## config.mk

```make
export PLATFORM = ihp-sg13g2
export DESIGN_NAME = systolic_mm_sequencer
export DESIGN_NICKNAME = d
export VERILOG_FILES = /design/src/rtl/systolic_mm_sequencer.sv
export SDC_FILE = /design/constraint.sdc
export NUM_CORES = 1
export LEC_CHECK = 0
export BUFFER_PORTS_ARGS = -buffer_cell sg13g2_buf_2
export CAP_MARGIN = 5
export CORE_AREA = 24 24 87 90
export DETAILED_ROUTE_END_ITERATION = 8
export DIE_AREA = 0 0 111 114
export GPL_TIMING_DRIVEN = 1
export PLACE_DENSITY = 0.77
export SLEW_MARGIN = 20
export SYNTH_ARGS = -nofsm -noshare
export SYNTH_HDL_FRONTEND = slang
export SYNTH_SLANG_ARGS = --single-unit
```

## constraint.sdc

```tcl
create_clock -name clk -period 1.6 [get_ports clk]
set_input_delay 0.16 -clock clk [delete_from_list [all_inputs] [get_ports clk]]
set_output_delay 0.16 -clock clk [all_outputs]
set_load 0.1 [all_outputs]
```

## src/rtl/systolic_mm_sequencer.sv

```systemverilog
// Control sequencer for one pass of the NxN output-stationary systolic array.
// It drives the skewed feed enables, the PE step and bias select, and the latch, busy and done lines.
module systolic_mm_sequencer #(
  parameter int N     = 3,
  parameter int IDX_W = ($clog2(N) < 1) ? 1 : $clog2(N),
  parameter int CNT_W = ($clog2(3*N) < 2) ? 2 : $clog2(3*N)
) (
  input  logic               clk,
  input  logic               rst,
  input  logic               go,
  input  logic               abort,
  input  logic               ack,
  output logic               pe_en,
  output logic               bias_sel,
  output logic [N-1:0]       feed_en,
  output logic [N*IDX_W-1:0] feed_idx,
  output logic               latch_en,
  output logic               busy,
  output logic               done,
  output logic               cfg_ok,
  output logic [CNT_W-1:0]   step
);

  localparam int STEPS = 3*N - 1;
  localparam logic [CNT_W-1:0] LAST = CNT_W'(STEPS - 1);

  typedef enum logic [1:0] {
    IDLE,
    RUN,
    LATCH,
    DONE
  } state_t;

  state_t             state_q, state_d;
  logic [CNT_W-1:0]   step_q, step_d;
  logic               pe_en_q, pe_en_d;
  logic               bias_sel_q, bias_sel_d;
  logic [N-1:0]       feed_en_q, feed_en_d;
  logic [N*IDX_W-1:0] feed_idx_q, feed_idx_d;
  logic               latch_en_q, latch_en_d;
  logic               busy_q, busy_d;
  logic               done_q, done_d;
  logic               cfg_ok_q, cfg_ok_d;
  logic [CNT_W-1:0]   diff;

  always_comb begin
    state_d = state_q;
    step_d  = step_q;
    unique case (state_q)
      IDLE: begin
        if (go && !abort) begin
          state_d = RUN;
          step_d  = '0;
        end
      end
      RUN: begin
        if (abort) begin
          state_d = IDLE;
          step_d  = '0;
        end else if (step_q == LAST) begin
          state_d = LATCH;
        end else begin
          step_d = step_q + 1'b1;
        end
      end
      LATCH: begin
        if (abort) begin
          state_d = IDLE;
          step_d  = '0;
        end else begin
          state_d = DONE;
        end
      end
      DONE: begin
        if (abort || (ack && !go)) begin
          state_d = IDLE;
          step_d  = '0;
        end else if (go) begin
          state_d = RUN;
          step_d  = '0;
        end
      end
      default: begin
        state_d = IDLE;
        step_d  = '0;
      end
    endcase
  end

  // Outputs are decoded from the next state so that they register alongside it.
  always_comb begin
    pe_en_d    = (state_d == RUN);
    bias_sel_d = (state_d == RUN) && (step_d == '0);
    latch_en_d = (state_d == LATCH);
    busy_d     = (state_d == RUN) || (state_d == LATCH);
    done_d     = (state_d == DONE);
    cfg_ok_d   = (state_d == IDLE) || (state_d == DONE);
    feed_en_d  = '0;
    feed_idx_d = '0;
    diff       = '0;
    if (state_d == RUN) begin
      for (int k = 0; k < N; k++) begin
        diff = step_d - CNT_W'(k);
        if ((step_d >= CNT_W'(k)) && (diff < CNT_W'(N))) begin
          feed_en_d[k] = 1'b1;
          feed_idx_d[k*IDX_W +: IDX_W] = diff[IDX_W-1:0];
        end
      end
    end
  end

  always_ff @(posedge clk) begin
    if (rst) begin
      state_q    <= IDLE;
      step_q     <= '0;
      pe_en_q    <= 1'b0;
      bias_sel_q <= 1'b0;
      feed_en_q  <= '0;
      feed_idx_q <= '0;
      latch_en_q <= 1'b0;
      busy_q     <= 1'b0;
      done_q     <= 1'b0;
      cfg_ok_q   <= 1'b1;
    end else begin
      state_q    <= state_d;
      step_q     <= step_d;
      pe_en_q    <= pe_en_d;
      bias_sel_q <= bias_sel_d;
      feed_en_q  <= feed_en_d;
      feed_idx_q <= feed_idx_d;
      latch_en_q <= latch_en_d;
      busy_q     <= busy_d;
      done_q     <= done_d;
      cfg_ok_q   <= cfg_ok_d;
    end
  end

  assign pe_en    = pe_en_q;
  assign bias_sel = bias_sel_q;
  assign feed_en  = feed_en_q;
  assign feed_idx = feed_idx_q;
  assign latch_en = latch_en_q;
  assign busy     = busy_q;
  assign done     = done_q;
  assign cfg_ok   = cfg_ok_q;
  assign step     = step_q;

endmodule
```

## Yosys cells after proc, flatten, opt, wreduce, memory -nomap -nowiden

Cells that the tools add are included.

| operators by class | value |
|---|---|
| $lt $le $gt $ge | 5 |
| eq/ne operators | 7 |
| muxes and demuxes | 17 |
| $add $sub $neg | 3 |
| reductions and logical operators | 17 |
| bitwise logic cells | 4 |

Operators with widths:

| kind | count |
|---|---|
| $mux 4 | 6 |
| $pmux 4 s4 | 1 |
| $lt 4x2->1 const B | 3 |
| $mux 2 | 6 |
| $reduce_or 3->1 | 3 |
| $eq 2x2->1 const B | 4 |
| $pmux 2 s4 | 1 |
| $logic_and 1x1->1 | 5 |
| $add 4x1->4 const B | 1 |
| $eq 2x1->1 const B | 2 |
| $eq 4x3->1 const B | 1 |
| $ge 4x1->1 const B | 1 |
| $ge 4x2->1 const B | 1 |
| $logic_not 2->1 | 2 |
| $logic_not 4->1 | 1 |
| $not 1->1 | 4 |
| $sub 4x1->4 const B | 1 |
| $sub 4x2->4 const B | 1 |
| $logic_or 1x1->1 | 3 |
| $mux 1 | 3 |
| $logic_not 1->1 | 2 |
| $reduce_or 2->1 | 1 |

| word-level totals | value |
|---|---|
| flip-flop bits (word level) | 21 |
| word-level logic and storage cells | 65 |
| output and inout bits | 19 |

## Logic depth before layout (Yosys ltp)

Gate-level depths: netlist of run 1.

| logic depth | value |
|---|---|
| word-level depth | 10 |
| mapped depth | 8 |
| depth with buffers taken out | 5 |

## Worst setup path before layout of run 1

No wires, ideal clock.

| timing | value |
|---|---|
| kind | register to register |
| start | register step_q[0], in the netlist step[0] |
| end | register feed_idx_q[1], in the netlist feed_idx[1] |
| buffers on the path | 1 |
| cell stages (with the launch flop) | 7 |
| path slack | 209 ps |
| data arrival time | 1265 ps |
| path through | dfrbpq_1 nand3_1 nand2b_1 a22oi_1 or4_1 buf_4 nor3_2 |

| on the way | value |
|---|---|
| longest elaborated chain between the ends | 7 |

RTL lines:

| item | RTL line | text |
|---|---|---|
| start, declared | 35 | `logic [CNT_W-1:0] step_q, step_d;` |
| start signal, assigned | 126 | `step_q <= step_d;` |
| $add 4x1->4 / $eq 4x3->1 (equally long branches) | 63, 60 |  |
| $mux 4 / $mux 2 (equally long branches) | 60 | `end else if (step_q == LAST) begin` |
| $mux 4 / $mux 2 (equally long branches) | 57 | `if (abort) begin` |
| $pmux 4 s4 / $pmux 2 s4 (equally long branches) | 49 | `unique case (state_q)` |
| $lt 4x2->1 / $eq 2x1->1 (equally long branches) | 104, 101 |  |
| $not 1->1 (no source line) | - |  |
| $reduce_or 3->1 (no source line) | - |  |
| end signal, assigned | 130 | `feed_idx_q <= feed_idx_d;` |
| end, declared | 39 | `logic [N*IDX_W-1:0] feed_idx_q, feed_idx_d;` |

Several ways; a longest one is shown, not always the timed one.
A chain may end at the register's enable or synchronous reset.

## Worst setup path after layout of run 1

| timing | value |
|---|---|
| start | register state_q[1] |
| end | register feed_idx_q[0], in the netlist feed_idx[0] |

| on the way | value |
|---|---|
| longest elaborated chain between the ends | 6 |

RTL lines:

| item | RTL line | text |
|---|---|---|
| start, declared | 34 | `state_t state_q, state_d;` |
| start signal, assigned | 125 | `state_q <= state_d;` |
| branches (longest 6 deep; another with $lt 4x2->1) | - |  |

Parallel ways; which one is timed is not known.

==> results of run 1 <==
[cell type report]
cell class / instances / area, µm²
tie: 21 / 152
clock inverter: 3 / 16.3
inverter: 7 / 38.1
sequential: 21 / 1030
multi-input combinational: 67 / 640
fill: 214 / 1650
clock buffer: 5 / 45.4
timing repair buffer: 26 / 230
[path summary, 6_finish.rpt]
kind / start / endpoint / cells past startpoint
max reg2reg: state_q[1]$_SDFF_PP0_ / feed_idx[0]$_SDFF_PP0_ / 6
max: state_q[1]$_SDFF_PP0_ / feed_idx[0]$_SDFF_PP0_ / 6
min: rst / step[3]$_SDFF_PP0_ / 2
min reg2reg: step[3]$_SDFF_PP0_ / step[3]$_SDFF_PP0_ / 3
[routing by layer]
| layer | track usage, % | part of all wire (%) |
|---|---|---|
| Metal5 | 0 | 0 |
| Metal4 | 0 | 2.2 |
| Metal3 | 5.66 | 42 |
| Metal2 | 9.72 | 56 |
[logic make-up (layout without fill, tap and decap cells)]
kind of cell / Yosys count / after routing / share of synthesized area [%]
other cells: 1 / 21 / 0.411
buf+inv: 10 / 41 / 5.13
compound gates: 17 / 17 / 10.2
simple gates: 49 / 49 / 25.3
flops: 21 / 21 / 58.2
xor+xnor: 1 / 1 / 0.821
[synth_stat cells (2+ instances only)]
cell type and number:
dfrbpq_1 21, nor2_1 17, inv_1 7, nor2b_1 7, o21ai_1 7, nor3_1 6
a21oi_1 3, a22oi_1 3, nand2_1 3, nand3_1 3, a221oi_1 2, buf_4 2
nand2b_1 2, nor4_1 2, or2_1 2
[power by group through the flow]
stage | registers, mW | logic, mW | clock network [mW]
2_1_floorplan | 0.762 | 0.0307 | 0
3_3_place_gp | 0.730 | 0.0789 | 0
3_5_place_dp | 0.730 | 0.0802 | 0
4_1_cts | 0.716 | 0.0802 | 0.190
5_1_grt | 0.715 | 0.0881 | 0.214
6_report | 0.717 | 0.0810 | 0.184
[critical path, stage by stage, from the launching register on]
cell	delay, ps
dfrbpq_1	240
buf_1	140
nor3_1	50
a221oi_1	180
buf_1	200
o21ai_1	160
nor4_1	190
[sequential cells by signal (all words and copies together) (netlist names), 2 cells and up]
name	count
state_q	2
feed_idx	6
step	4
feed_en	3
[per-stage QoR]
stage	hold slack (ps)	setup slack, ps	std cells
final	131	272	150
after global routing	128	157	150
after CTS	128	282	150
after detailed placement	345	334	142
after global placement	349	367	142
after floorplan	213	209	119
==> impl_results.md, run 1 <==
- Slew @ Worst Pin: 365 ps
- Setup-failing EPs final: 0
- Worst hold path class: primary input to register
- P_sw: 0.181 mW
- Power per Cell Area: 456 nW/µm²
- Dominant synthesized flop cell: dfrbpq_1
- Metal3 wire length: 1270 µm
- WL final: 3050 µm
- Clock Path Buffers: 2
- RSZ-0062 raised after global routing: no
- Fin crit share: 83.0%
- Total I/O pin count: 24
- Die height: 114 µm
- Clock share of power: 18.7%
- Die area: 12700 µm²
- Max-fanout violation count: 0
- Synth Warn #: 1
- Synthesized flop and latch total: 21
- Post-route cell area: 2150 µm²
- Fmax: 0.753 GHz
- Register area share after synthesis: 58.2%
- Port Buffers: 23
- Total of max-cap violations: 0
- H-tree Lvls: 2
- Worst EP arrival: 1370 ps
- Seq pwr share: 73.0%
- Die Wd: 111 µm
- Slew Viols, Final: 0
- Synth cell types: 27
- Post-cts resize count: 0
- Diodes inserted: 0
- Yosys top cell by area: dfrbpq_1
- Tapcells: 0
- Clock skew: 9.00 ps
- Hold buffers post-CTS: 0
- Vias in the first global route: 793
- Placement Rows: 16
- Area Overhead vs Synth: 21.8%
- Switching Share: 18.5%
- Metal2 WL: 1710 µm
- First-pass GRT wire length: 4900 µm
- DRC viols: 0
- Tot Pwr: 0.982 mW
- Max_slew headroom: 85.5%
- Final core occ: 56.6%
- Grt total ovfl: 0
- Setup crit start kind: register
- CP max FO: 7
- Antenna violations before repair: 0
- Largest net degree at the start of global routing: 9
- First-pass detailed-route iteration total: 6
- Placed standard-cell area: 2090 µm²
- Worst setup EP type: register
- Setup TNS: 0 ps
- Aggregate global-route resource usage: 3.71%
- Minimum clock period: 1330 ps
- Synth Instances: 99
- Outcome: complete, no violations
- Clock latency on the worst-skew pair: 200 ps
- CP required: 1640 ps
- Fin nets: 154
- DR WL/cell: 20.3 µm
- Clock root cell: buf_2
- Synth top area share: 58.2%
- Final Hold Viols: 0
- Share of layout cells above drive strength 1: 20.7%
- Mapped Area: 1770 µm²
- Most frequent cells in the layout: buf_2, dfrbpq_1, tiehi
- Max VDD drop: 2350 µV
- Register-to-register setup slack: 270 ps
- P_leak: 112 nW
- Initial Util: 46.5%
- Crit Path Class: register to register
- Comb pwr share: 8.2%
- Clk pin slew, worst setup/hold paths: 70 ps
- Commonest non-fill, non-tap cell in the layout: buf_2
- WL Metal4: 68 µm
- Synth top area cells: dfrbpq_1, nor2_1, nor2b_1
- CTS tree: built
- Number of DRC markers in iteration 0: 57
- Setup Fix Bufs, Post-CTS: 0
- RePlAce Congestion: 0.508
- Synth Area per Inst: 17.9 µm²
- Via count: 798
- Num CTS Buffers: 5
- Clock sinks: 21
- Vias/cell: 5.32
- Internal cell power: 0.800 mW
- Core footprint: 3800 µm²
- Post-detail-place hpwl: 2450 µm
- Post-route ant nets: 0
Power figures use the tool's default switching activity.
==> inputs of run 2 (changes only) <==
--- a/config.mk
+++ b/config.mk
@@ -11,7 +11,7 @@
 export DETAILED_ROUTE_END_ITERATION = 8
 export DIE_AREA = 0 0 111 114
 export GPL_TIMING_DRIVEN = 1
-export PLACE_DENSITY = 0.77
+export PLACE_DENSITY = 0.8
 export SLEW_MARGIN = 20
 export SYNTH_ARGS = -nofsm -noshare
 export SYNTH_HDL_FRONTEND = slang
==> constraint.sdc (replaced) <==
create_clock -name clk -period 1.1 [get_ports clk]
set_input_delay 0.11 -clock clk [delete_from_list [all_inputs] [get_ports clk]]
set_output_delay 0.11 -clock clk [all_outputs]
set_load 0.1 [all_outputs]
==> impl_results.md, run 2 (synthesis results as in run 1) <==
- CP max FO: 5 (-2)
- Antenna violations before repair: 0 (unchanged)
- First-pass detailed-route iteration total: 4 (-2)
- Slew @ Worst Pin: 218 ps (-147 ps)
- Seq pwr share: 71.5% (-1.5 points)
- Num CTS Buffers: 5 (unchanged)
- RePlAce Congestion: 0.506 (-0.55%)
- Port Buffers: 23 (unchanged)
- Tapcells: 0 (unchanged)
- RSZ-0062 raised after global routing: yes
- DR top layer: Metal4
- Outcome: finished, violations left
- Internal cell power: 1.19 mW (+48%)
- Place WS: -168 ps (-502 ps)
- DP Cell Count: 162 (+14%)
- Clock Path Buffers: 2 (unchanged)
- Largest net degree at the start of global routing: 8 (-1)
- Worst hold start: rst
- DRC viols: 0 (unchanged)
- R2R cell count: 7 (+1)
- Crit Path Class: register to register
- Worst hold path class: primary input to register
- H-tree Lvls: 2 (unchanged)
- Slew Viols, Final: 0 (unchanged)
- Worst setup EP type: register
- Hold depth: 2 (unchanged)
- Clock root cell: buf_2
- P_sw: 0.273 mW (+50%)
- WL final: 3860 µm (+27%)
- Share of layout cells above drive strength 1: 32.6% (+12 points)
- Max-fanout violation count: 0 (unchanged)
- Fmax: 0.803 GHz (+6.6%)
- Worst EP arrival: 1310 ps (-60 ps)
- Power per Cell Area: 581 nW/µm² (+27%)
- Number of DRC markers in iteration 0: 115 (+100%)
- Commonest non-fill, non-tap cell in the layout: buf_2
- FF-to-FF Start: state_q[1]$_SDFF_PP0_
- Grt total ovfl: 0 (unchanged)
- Setup-failing EPs final: 12 (+12)
- Fin nets: 188 (+22%)
- DR WL/cell: 21.0 µm (+3.2%)
- Die Wd: 111 µm (unchanged)
- Vias/cell: 5.35 (+0.63%)
- Violated checks: negative setup slack
- Placement Rows: 16 (unchanged)
- Initial Util: 46.5% (unchanged)
- Die height: 114 µm (unchanged)
- First-pass GRT wire length: 5540 µm (+13%)
- CTS tree: built
- Clock skew: 8.69 ps (-0.318 ps)
- Clk pin slew, worst setup/hold paths: 70 ps (about the same)
- Metal2 WL: 1920 µm (+12%)
- Fin crit share: 113% (+30 points)
- WL Metal4: 347 µm (+410%)
- Total I/O pin count: 24 (unchanged)
- Flip-flop count of the largest register after layout: 6 (unchanged)
- Core footprint: 3800 µm² (unchanged)
- Minimum clock period: 1250 ps (-81.7 ps)
- Die area: 12700 µm² (unchanged)
- Hold EP: done$_SDFF_PP0_
- Final Hold Viols: 0 (unchanged)
- CP required: 1160 ps (-480 ps)
- Most frequent cells in the layout: buf_2, buf_1, tiehi
- Diodes inserted: 0 (unchanged)
- Metal3 wire length: 1590 µm (+25%)
- Max VDD drop: 2730 µV (+16%)
- Post-route ant nets: 0 (unchanged)
- Final worst slack: -146 ps (-418 ps)
- Clock share of power: 18.0% (-0.7 points)
- Clock sinks: 21 (unchanged)
- Register-to-register setup slack: -150 ps (-420 ps)
- Vias in the first global route: 882 (+11%)
- P_leak: 93.4 nW (-16%)
- Max_slew headroom: 91.3% (+5.9 points)
- Via count: 985 (+23%)
- Non-Filler Instances: 184 (+23%)
- Setup crit start kind: register
- Clock latency on the worst-skew pair: 200 ps (about the same)
- Aggregate global-route resource usage: 4.09% (+0.39 points)
- Total of max-cap violations: 0 (unchanged)
- Switching Share: 18.7% (+0.18 points)
- Worst r2r dst: feed_idx[1]$_SDFF_PP0_
- Area Overhead vs Synth: 42.2%
- Post-detail-place hpwl: 2750 µm (+12%)
- Comb pwr share: 10.5% (+2.3 points)
-- run 2: layout make-up --
class	count	area, µm²
clock buffers	5	45.4
repair buffers	60	508
multi-input cells	67	713
fillers	192	1290
clock inverters	3	16.3
tie cells	21	152
flip-flops and latches	21	1040
inverters	7	38.1
-- run 2: what timing repair did --
item | 4_1_cts | 5_1_grt
pin swaps | 6 | 11
cloned | 0 | 0
gates resized for setup | 12 | 14
endpoints found under the setup margin | 12 | 19
hold buffers | 0 | 0
hold endpoints to repair | 0 | 0
setup buffers | 5 | 10
-- run 2: power by group through the flow --
stage / clock network, mW / logic [mW] / registers (mW)
finish: 0.262 / 0.154 / 1.04
global route: 0.303 / 0.165 / 1.04
CTS: 0.273 / 0.136 / 1.04
detailed placement: 0 / 0.127 / 1.06
global placement: 0 / 0.124 / 1.06
floorplan: 0 / 0.0468 / 1.11
-- run 2: worst max path at each step --
stage	end	cells past startpoint	slack [ps]	startpoint
5_1_grt	feed_idx[1]$_SDFF_PP0_	7	-230	state_q[1]$_SDFF_PP0_
6_report	feed_idx[1]$_SDFF_PP0_	7	-150	state_q[1]$_SDFF_PP0_
2_1_floorplan	feed_idx[1]$_SDFF_PP0_	6	-80	step[1]$_SDFF_PP0_
3_3_place_gp	feed_idx[4]$_SDFF_PP0_	6	-80	state_q[1]$_SDFF_PP0_
4_1_cts	feed_idx[2]$_SDFF_PP0_	6	-80	state_q[1]$_SDFF_PP0_
3_5_place_dp	feed_idx[2]$_SDFF_PP0_	6	-170	state_q[1]$_SDFF_PP0_
-- run 2: per-stage QoR --
| step | utilization, % | setup TNS (ps) | total power, mW | hold WS [ps] | area (µm²) |
|---|---|---|---|---|---|
| final | 66.1 | -953 | 1.46 | 67.6 | 2510 |
| after global routing | 66.1 | -2250 | 1.51 | 66.1 | 2510 |
| after detailed placement | 59.0 | -1470 | 1.19 | 270 | 2240 |
| after floorplan | - | -489 | 1.16 | 163 | 1930 |
| after CTS | 62.6 | -510 | 1.45 | 49.9 | 2380 |
| after global placement | 59.0 | -445 | 1.19 | 270 | 2240 |
-- run 2: routing by layer --
metal | vias to the layer above | track usage, %
Metal1 | 502 | -
Metal2 | 415 | 10.6
Metal3 | 68 | 6.34
Metal4 | 0 | 0
Metal5 | - | 0
-- run 2: worst max-delay path: stages, from the launching register on --
cell and delay (ps):
dfrbpq_2 210, xor2_1 110, a221oi_1 130, buf_2 130, a21oi_2 70, or4_1 280
buf_1 110, nor3_2 70
